File: src/rtl/mux_rr_arbiter.sv
// Round-robin arbiter that owns a shared 4:1 one-bit mux.
// It grants one requester at a time, caps how long one owner may hold the mux, and drives the mux selects.
module mux_rr_arbiter #(
  parameter int HOLD_MAX = 4
) (
  input  logic       clk,
  input  logic       rst,
  input  logic [3:0] req,
  input  logic       a,
  input  logic       b,
  input  logic       c,
  input  logic       d,
  output logic [3:0] gnt,
  output logic       s1,
  output logic       s0,
  output logic       valid,
  output logic       out
);

  typedef enum logic {IDLE, GRANT} state_t;

  localparam logic [3:0] HOLD_LIM = 4'(HOLD_MAX);

  state_t     state_reg, state_next;
  logic [1:0] ptr_reg, ptr_next;
  logic [3:0] cnt_reg, cnt_next;
  logic [3:0] gnt_reg, gnt_next;
  logic [1:0] sel_reg, sel_next;
  logic       valid_reg, valid_next;

  logic [3:0] masked;
  logic       found;
  logic [1:0] win;
  logic [3:0] data;

  assign data = {d, c, b, a};

  // The current owner never competes in its own handoff search.
  assign masked = (state_reg == GRANT) ? (req & ~(4'b0001 << ptr_reg)) : req;

  // The scan starts at ptr+1 and wraps. The loop runs downward, so the closest set bit is assigned last and wins.
  always_comb begin
    found = 1'b0;
    win   = ptr_reg;
    for (int k = 3; k >= 0; k--) begin
      if (masked[ptr_reg + 2'(k + 1)]) begin
        found = 1'b1;
        win   = ptr_reg + 2'(k + 1);
      end
    end
  end

  // State register
  always_ff @(posedge clk) begin
    if (rst) begin
      state_reg <= IDLE;
      ptr_reg   <= 2'd3;
      cnt_reg   <= 4'd0;
      gnt_reg   <= 4'b0000;
      sel_reg   <= 2'b00;
      valid_reg <= 1'b0;
    end else begin
      state_reg <= state_next;
      ptr_reg   <= ptr_next;
      cnt_reg   <= cnt_next;
      gnt_reg   <= gnt_next;
      sel_reg   <= sel_next;
      valid_reg <= valid_next;
    end
  end

  // Next-state logic
  always_comb begin
    state_next = state_reg;
    ptr_next   = ptr_reg;
    cnt_next   = cnt_reg;
    gnt_next   = gnt_reg;
    sel_next   = sel_reg;
    valid_next = valid_reg;
    case (state_reg)
      IDLE: begin
        if (found) begin
          state_next = GRANT;
          ptr_next   = win;
          cnt_next   = 4'd1;
          gnt_next   = 4'b0001 << win;
          sel_next   = win;
          valid_next = 1'b1;
        end
      end
      GRANT: begin
        if (!req[ptr_reg] || (cnt_reg == HOLD_LIM && found)) begin
          if (found) begin
            ptr_next = win;
            cnt_next = 4'd1;
            gnt_next = 4'b0001 << win;
            sel_next = win;
          end else begin
            // The selects keep their last value while the arbiter is idle.
            state_next = IDLE;
            cnt_next   = 4'd0;
            gnt_next   = 4'b0000;
            valid_next = 1'b0;
          end
        end else if (cnt_reg < HOLD_LIM) begin
          cnt_next = cnt_reg + 4'd1;
        end
      end
      default: state_next = IDLE;
    endcase
  end

  // Output logic
  always_comb begin
    gnt   = gnt_reg;
    s1    = sel_reg[1];
    s0    = sel_reg[0];
    valid = valid_reg;
    out   = valid_reg ? data[sel_reg] : 1'b0;
  end

endmodule

File: config.mk
export PLATFORM = ihp-sg13g2
export DESIGN_NAME = mux_rr_arbiter
export DESIGN_NICKNAME = d
export VERILOG_FILES = /design/src/rtl/mux_rr_arbiter.sv
export SDC_FILE = /design/constraint.sdc
export NUM_CORES = 1
export LEC_CHECK = 0
export BUFFER_PORTS_ARGS = -buffer_cell sg13g2_buf_4
export CAP_MARGIN = 5
export CORE_ASPECT_RATIO = 1.1
export CORE_UTILIZATION = 33
export DETAILED_ROUTE_END_ITERATION = 10
export GPL_ROUTABILITY_DRIVEN = 0
export SYNTH_ARGS = -nofsm -noshare
export SYNTH_HDL_FRONTEND = slang
export SYNTH_SLANG_ARGS = --single-unit
File: constraint.sdc
create_clock -name clk -period 1.5 [get_ports clk]
set_input_delay 0.075 -clock clk [delete_from_list [all_inputs] [get_ports clk]]
set_output_delay 0.075 -clock clk [all_outputs]
set_load 0.02 [all_outputs]
==> results of run 1 <==
[worst max path at each step]
stage	from	to
finish	ptr_reg[0]$_SDFFE_PP1P_	gnt[1]$_SDFFE_PP0P_
global route	ptr_reg[0]$_SDFFE_PP1P_	gnt[1]$_SDFFE_PP0P_
CTS	ptr_reg[0]$_SDFFE_PP1P_	gnt[1]$_SDFFE_PP0P_
detailed placement	ptr_reg[0]$_SDFFE_PP1P_	gnt[1]$_SDFFE_PP0P_
global placement	ptr_reg[0]$_SDFFE_PP1P_	gnt[1]$_SDFFE_PP0P_
floorplan	ptr_reg[1]$_SDFFE_PP1P_	cnt_reg[2]$_SDFFE_PP0P_
[cell usage after synthesis, drive strengths merged]
cell type  number  area, sq um
dfrbpq         14          686
a21oi          10          102
inv            10         54.4
nor2           10         72.6
nor3            8         72.6
nor4            8         98.0
a21o            7         90.7
buf             7          114
nand2           6         43.5
nand3           6         54.4
nand2b          5         45.4
o21ai           5         45.4
a22oi           3         32.5
mux2            3         54.4
nor2b           3         27.2
or2             3         27.2
a221oi          2         29.0
and2            2         18.1
mux4            2         76.2
and3            1         12.7
and4            1         14.5
or3             1         12.7
tiehi           1         7.26
[per-layer routing]
layer / vias up / global-route usage / share of wire
Metal5: - / 0 / 0
Metal4: 0 / 0.00207 / 0.021
Metal3: 15 / 0.0611 / 0.39
Metal2: 393 / 0.117 / 0.59
Metal1: 481 / - / -
[cell type report]
cell class | instances | area, sq um
fill | 349 | 3160
multi-input combinational | 86 | 929
sequential | 14 | 686
timing repair buffer | 22 | 283
tie | 14 | 102
inverter | 10 | 54.4
clock buffer | 3 | 43.5
[power groups by stage]
stage               logic, mW  registers [mW]  clock network, mW
finish                  0.268           0.590              0.158
global route            0.294           0.594              0.183
CTS                     0.268           0.589              0.166
detailed placement      0.266           0.597                  0
global placement        0.262           0.596                  0
floorplan               0.200           0.600                  0
[stage by stage]
stage          utilization  setup WS, ps
6_report             0.399           210
5_1_grt              0.399           108
4_1_cts              0.399           218
3_5_place_dp         0.390           253
3_3_place_gp         0.390           257
2_1_floorplan            -           366
[cell families (layout without fill, tap and decap cells)]
group           after synthesis  count (layout)  synth area share
compound gates               27              27             0.167
other cells                   1              14           0.00405
buf+inv                      17              35            0.0942
simple gates                 54              54             0.279
flops                        14              14             0.383
mux                           5               5            0.0730
==> impl_metrics.csv, run 1 <==
group,metric,value,unit
power,p_int,0.761,mW
detailed_routing,drc,0,
critical_path,critical_path_depth,4,
critical_path,rr_worst_depth,4,
synthesis,synth_cell_types,30,
clocking,postCtsSetupRepairBufs,0,
die,core_area,5260,sq um
placement,portBuffers,17,
worst_hold_path,hold_depth,2,
critical_path,cp_max_fo,8,
power,switchingPower,0.254,mW
layout,fin_nets,161,
layout,num_antenna_cells,0,
detailed_routing,dr_total_vias,889,
sta,worst_slew_pin_slew,306,ps
power,switching_share,0.250,
clocking,cts_max_level,1,
die,num_tap_cells,0,
synthesis,avgSynthCellArea,15.2,sq um
power,leakagePower,205,nW
worst_hold_path,min_to,"state_reg$_SDFF_PP0_",
detailed_routing,drt_iter0_drc,83,
critical_path,worst_path_largest_cell_delay,380,ps
grt,grt.total_usage,0.0431,
synthesis,synth-warning-count,1,
clocking,clk_path_buf_depth,2,
sta,fin_setup_tns,0,ps
critical_path,start_kind,"register",
critical_path,crit_slowest_cell,"mux4_1",
sta,setup_viol,0,
grt,grt_antenna_before_repair,0,
grt,gr-total-overflow,0,
detailed_routing,routed_wl,3360,um
synthesis,ys_ff_latch,14,
sta,rsz0062_at_grt,"no",
die,start_util,0.340,
detailed_routing,antenna_left,0,
sta,drv_fanout,0,
clocking,cts-resized-gates,0,
synthesis,synth_area,1790,sq um
die,die_w,105,um
sta,finalCriticalPeriod,1290,ps
critical_path,r2r-start,"ptr_reg[0]$_SDFFE_PP1P_",
worst_hold_path,holdCritStartpoint,"rst",
sta,finalClockSkew,5.42,ps
clocking,clk_latency,180,ps
placement,dpl_cell_area,2050,sq um
grt,grt_pass1_wl,5590,um
power,p_per_area,484,nW/um^2
sta,relSlewSlack,0.878,
power,vdd_drop_max,3450,uV
run_status,status,"complete, no violations",
critical_path,critPathBufInv,0,
layout,final-instance-count-excl-fill,149,
layout,layout_commonest_cell,"buf_4",
run,drv_cap,0,
power,totalPowerFinal,1.02,mW
sta,drv_slew,0,
die,pin_count,18,
detailed_routing,wl_metal3,1300,um
clocking,cts_buffers,3,
critical_path,timing.rr.end,"gnt[1]$_SDFFE_PP0P_",
detailed_routing,routedWlPerCell,22.6,um
critical_path,r2r_slack,210,ps
grt,grt_pass1_vias,937,
critical_path,path_cells,"mux4_1, and2_1, nor4_2, a21o_1",
worst_hold_path,hold_path.class,"in2reg",
placement,dp.cells,146,
placement,dp_hpwl,2720,um
critical_path,worst-endpoint-required,1560,ps
die,dieArea,11800,sq um
layout,drive_gt1_frac,0.161,
critical_path,critPathCaptureType,"register",
sta,fmax,775,MHz
power,power_frac_comb,0.264,
clocking,cts_tree,"done",
power,power_frac_clock,0.155,
synthesis,synth_seq_area_share,0.383,
detailed_routing,drt-metal2-wl,1980,um
critical_path,arrival,1350,ps
grt,grt_max_degree,9,
sta,period_share,0.860,
synthesis,synth_cells,118,
sta,whs,50.3,ps
clocking,cts.sinks,14,
power,seqPwrFrac,0.581,
critical_path,crit_family,"multiplexers",
layout,synthToLayoutAreaGrowth,17.1,%
die,rows,20,
sta,hold_violations,0,
detailed_routing,dr.pass1.iters,4,
die,dieHeight,112,um
clocking,cts_root_buffer,"buf_4",
detailed_routing,vias_per_cell,5.97,
layout,finalInstanceArea,2100,sq um
clocking,cts_hold_buf,0,
layout,final_cell_mix,"buf_4 (20), dfrbpq_1 (14), tiehi (14)",
clocking,clk_transition_reported_paths,60,ps
critical_path,crit_type,"reg2reg",
detailed_routing,wl_metal4,70,um
Power figures use the tool's default switching activity.
==> run 2: changes to the inputs <==
clock period = 1.2 ns   (was 1.5 ns; I/O delays follow)
==> run 2 against run 1 <==
Compared with the run above:
- non-clock buffer count up 12
- sequential share of layout area down 2.6 points
- critical path depth up 2
- sequential power up 25%
- global-route usage down 0.36 points
- critical path type unchanged
==> impl_metrics.csv, run 2 (synthesized netlist as in run 1, its figures left out) <==
group,metric,value,unit
run_status,status,"complete, no violations",
placement,portBuffers,17,
sta,period_share,0.969,
die,rows,20,
grt,grt_pass1_wl,5260,um
power,p_int,0.997,mW
die,core_area,5260,sq um
layout,finalInstanceArea,2290,sq um
critical_path,worst-endpoint-required,1260,ps
sta,fin_setup_tns,0,ps
sta,drv_slew,0,
die,start_util,0.340,
layout,fin_nets,173,
power,totalPowerFinal,1.32,mW
layout,multi_input_area,1000,sq um
placement,dp_hpwl,2640,um
clocking,cts_tree,"done",
detailed_routing,drt_iter0_drc,56,
power,switchingPower,0.324,mW
clocking,cts_root_buffer,"buf_4",
power,power_frac_comb,0.302,
layout,seq_area,689,sq um
critical_path,arrival,1220,ps
critical_path,critPathCaptureType,"register",
critical_path,crit_type,"reg2reg",
die,die_w,105,um
die,dieHeight,112,um
sta,worst_slew_pin_slew,240,ps
critical_path,cp_max_fo,8,
grt,grt_antenna_before_repair,0,
clocking,clk_path_buf_depth,2,
sta,hold_violations,0,
detailed_routing,routed_wl,3400,um
die,num_tap_cells,0,
power,power_frac_clock,0.140,
sta,relSlewSlack,0.904,
detailed_routing,antenna_left,0,
layout,drive_gt1_frac,0.248,
power,p_per_area,577,nW/um^2
detailed_routing,drt-metal2-wl,1950,um
sta,fmax,860,MHz
detailed_routing,drc,0,
power,leakagePower,193,nW
die,pin_count,18,
grt,grt.total_usage,0.0395,
grt,gr-total-overflow,0,
layout,fillers,344,
layout,layout_commonest_cell,"buf_4",
critical_path,r2r_slack,40,ps
sta,finalCriticalPeriod,1160,ps
detailed_routing,vias_per_cell,5.96,
detailed_routing,dr.pass1.iters,4,
power,switching_share,0.245,
layout,num_antenna_cells,0,
clocking,clk_transition_reported_paths,50,ps
clocking,cts_buffers,3,
power,vdd_drop_max,2510,uV
sta,setup_viol,0,
detailed_routing,wl_metal3,1280,um
clocking,cts_hold_buf,0,
die,dieArea,11800,sq um
detailed_routing,dr_total_vias,959,
critical_path,start_kind,"register",
clocking,cts.sinks,14,
grt,grt_pass1_vias,878,
clocking,cts_max_level,1,
grt,grt_max_degree,9,
placement,dpl_cell_area,2090,sq um
sta,drv_fanout,0,
sta,finalClockSkew,2.39,ps
run,drv_cap,0,
layout,final_cell_mix,"buf_4 (21), tiehi (14), buf_1 (13)",
detailed_routing,routedWlPerCell,21.1,um
power,seqPwrFrac,0.558,
worst_hold_path,hold_path.class,"in2reg",
layout,synthToLayoutAreaGrowth,27.8,%
sta,rsz0062_at_grt,"yes",
clocking,clk_latency,170,ps
detailed_routing,wl_metal4,162,um
==> run 2: cell count changes in the layout (fill, tap and decap cells not counted), sizes merged <==
cell,change
buf,+12
==> run 2: metrics by stage <==
stage                     setup slack, ps  cells  hold WS [ps]  utilization
final                                37.0    161          73.2        0.435
after global routing                -33.9    161          74.0        0.435
after CTS                            6.51    154          46.9        0.406
after detailed placement             2.74    151           233        0.398
after global placement               18.1    151           234        0.398
after floorplan                      65.9    131           184            -
==> run 2: critical path: stages, from the launching register on <==
cell,delay [ps]
dfrbpq_2,230
buf_1,80
nand2b_1,70
or3_2,230
and3_2,170
nor4_2,160
a21o_1,100
==> run 2: repair_timing <==
| action | in CTS | in global routing |
|---|---|---|
| endpoints found under the setup margin | 6 | 11 |
| setup buffers | 0 | 7 |
| pin swaps | 0 | 8 |
| gates resized for setup | 2 | 14 |
==> run 2: path summary, 6_finish.rpt <==
check / cells past startpoint / startpoint / to
worst min register to register: 2 / cnt_reg[3]$_SDFFE_PP0P_ / cnt_reg[3]$_SDFFE_PP0P_
worst max-delay path: 6 / ptr_reg[0]$_SDFFE_PP1P_ / gnt[2]$_SDFFE_PP0P_
worst min-delay path: 2 / rst / cnt_reg[3]$_SDFFE_PP0P_
worst max register to register: 6 / ptr_reg[0]$_SDFFE_PP1P_ / gnt[2]$_SDFFE_PP0P_
==> run 2: layout make-up <==
type / instances / area share
Tie cell: 14 / 0.0444
Multi-Input combinational cell: 86 / 0.438
Clock buffer: 3 / 0.0190
Timing Repair Buffer: 34 / 0.174
Inverter: 10 / 0.0238
Sequential cell: 14 / 0.301
==> run 2: power groups by stage <==
stage	combinational [mW]	sequential, mW	clock [mW]
finish	0.399	0.738	0.185
global route	0.434	0.742	0.208
CTS	0.349	0.735	0.195
global placement	0.341	0.742	0
detailed placement	0.344	0.744	0
floorplan	0.251	0.750	0
==> run 2: metal layers <==
metal	share of wire	GRT usage
Metal2	0.57	0.111
Metal3	0.38	0.0545
Metal4	0.048	0
Metal5	0	0
==> run 3: changes to the inputs <==
CORE_MARGIN = 24   (was not set)
clock period = 1.5 ns   (was 1.2 ns; I/O delays follow)
==> run 3 against run 2 <==
Compared with the run above:
- hold slack gained 40 ps
- worst setup slack gained 190 ps
- core utilization fell by 1.8 points
- combinational power down 33%
- clock-buffer cell count is the same
- cell area shrank 8.3%
- total power fell by 24%
- critical path type unchanged
==> impl_metrics.csv, run 3 (synthesized netlist as in run 1, its figures left out) <==
group,metric,value,unit
sta,drv_fanout,0,
sta,finalCriticalPeriod,1270,ps
die,dieArea,14800,sq um
sta,finalClockSkew,5.16,ps
critical_path,worst-endpoint-required,1560,ps
detailed_routing,dr.pass1.iters,4,
sta,fin_ws,229,ps
critical_path,crit_slowest_cell,"dfrbpq_1",
detailed_routing,routed_wl,3290,um
clocking,cts_tree,"done",
critical_path,r2r-start,"ptr_reg[0]$_SDFFE_PP1P_",
critical_path,critPathBufInv,1,
sta,hold_violations,0,
power,switchingPower,0.246,mW
detailed_routing,dr_total_vias,883,
run_status,status,"complete, no violations",
detailed_routing,drc,0,
die,start_util,0.356,
critical_path,crit_end,"gnt[2]$_SDFFE_PP0P_",
sta,drv_slew,0,
power,totalPowerFinal,1.01,mW
placement,dpl_cell_area,2050,sq um
clocking,cts_hold_buf,0,
sta,worst_slew_pin_slew,312,ps
layout,layout_commonest_cell,"buf_4",
clocking,cts-resized-gates,0,
grt,grt_pass1_vias,928,
die,dieHeight,125,um
clocking,postCtsSetupRepairBufs,0,
layout,drive_gt1_frac,0.161,
die,pin_count,18,
power,switching_share,0.244,
critical_path,critPathLaunch,"ptr_reg[0]$_SDFFE_PP1P_",
clocking,cts_root_buffer,"buf_4",
worst_hold_path,hold_path.class,"in2reg",
die,num_tap_cells,0,
layout,fin_nets,161,
critical_path,timing.rr.end,"gnt[2]$_SDFFE_PP0P_",
critical_path,crit_family,"simple AND/OR/NAND/NOR gates",
placement,dp_hpwl,2740,um
critical_path,critPathCaptureType,"register",
power,p_int,0.762,mW
detailed_routing,antenna_left,0,
grt,grt_antenna_before_repair,0,
layout,finalInstanceArea,2100,sq um
run,drv_cap,0,
placement,dpl_worst_slack,241,ps
power,power_frac_clock,0.152,
power,vdd_drop_max,2890,uV
detailed_routing,drt_iter0_drc,39,
grt,gr-total-overflow,0,
critical_path,start_kind,"register",
critical_path,path_cells,"buf_1, nand2b_1, or3_1, and3_1, nor4_1, a21o_1",
layout,fillers,318,
clocking,cts.sinks,14,
sta,fmax,787,MHz
sta,relSlewSlack,0.876,
grt,grt_pass1_wl,5540,um
sta,whs,114,ps
power,power_frac_comb,0.264,
grt,grt.total_usage,0.0329,
clocking,clk_latency,180,ps
clocking,clk_transition_reported_paths,50,ps
layout,synthToLayoutAreaGrowth,17.1,%
layout,final_cell_mix,"buf_4 (20), dfrbpq_1 (14), tiehi (14)",
layout,num_antenna_cells,0,
worst_hold_path,holdCritStartpoint,"rst",
clocking,clk_path_buf_depth,2,
critical_path,rr_worst_depth,6,
critical_path,crit_type,"reg2reg",
sta,setup_viol,0,
critical_path,worst_path_largest_cell_delay,260,ps
critical_path,cp_max_fo,8,
sta,rsz0062_at_grt,"no",
critical_path,r2r_slack,230,ps
detailed_routing,vias_per_cell,5.93,
die,die_w,118,um
power,p_per_area,481,nW/um^2
sta,fin_setup_tns,0,ps
die,core_area,5030,sq um
clocking,cts_max_level,1,
detailed_routing,routedWlPerCell,22.1,um
power,seqPwrFrac,0.584,
die,rows,19,
grt,grt_max_degree,9,
clocking,cts_buffers,3,
power,leakagePower,193,nW
sta,period_share,0.847,
critical_path,critical_path_depth,6,
critical_path,arrival,1330,ps
placement,portBuffers,17,
==> run 3: layout make-up <==
type | count | area [sq um] | share of cell area
clock buffers | 3 | 43.5 | 0.0208
inverters | 10 | 54.4 | 0.0260
multi-input cells | 86 | 929 | 0.443
flip-flops and latches | 14 | 686 | 0.327
tie cells | 14 | 102 | 0.0484
repair buffers | 22 | 283 | 0.135
==> run 3: per-layer routing <==
metal / GRT usage / vias to the layer above / part of all wire / routed length (um)
Metal3: 0.0498 / 12 / 0.41 / 1340
Metal2: 0.0860 / 389 / 0.58 / 1890
Metal4: 0 / 0 / 0.017 / 56
Metal1: - / 482 / - / -
Metal5: 0 / - / 0 / 0
==> run 3: tightest hold or removal path, delay by kind of cell <==
| kind | cells | cell delay, ps |
|---|---|---|
| buffers and inverters | 1 | 70 |
| AOI/OAI and AO/OA | 1 | 70 |
| and+or+nand+nor | 1 | 40 |
==> run 3: power by group through the flow <==
stage / Combinational (mW) / Clock (mW) / Sequential [mW]
after floorplan: 0.200 / 0 / 0.600
final: 0.266 / 0.153 / 0.589
after global placement: 0.263 / 0 / 0.594
after detailed placement: 0.267 / 0 / 0.597
after global routing: 0.294 / 0.173 / 0.595
after CTS: 0.268 / 0.160 / 0.589
==> run 3: worst min path at each step <==
stage	end	slack (ps)	depth (start not counted)
after floorplan	ptr_reg[1]$_SDFFE_PP1P_	200	2
final	gnt[3]$_SDFFE_PP0P_	110	3
after CTS	gnt[3]$_SDFFE_PP0P_	110	3
after detailed placement	cnt_reg[3]$_SDFFE_PP0P_	290	2
after global placement	cnt_reg[3]$_SDFFE_PP0P_	290	2
after global routing	gnt[3]$_SDFFE_PP0P_	120	3
==> run 3: through the flow <==
step	util	std cells
6_report	0.417	149
5_1_grt	0.417	149
4_1_cts	0.417	149
3_5_place_dp	0.408	146
3_3_place_gp	0.408	146
2_1_floorplan	-	131
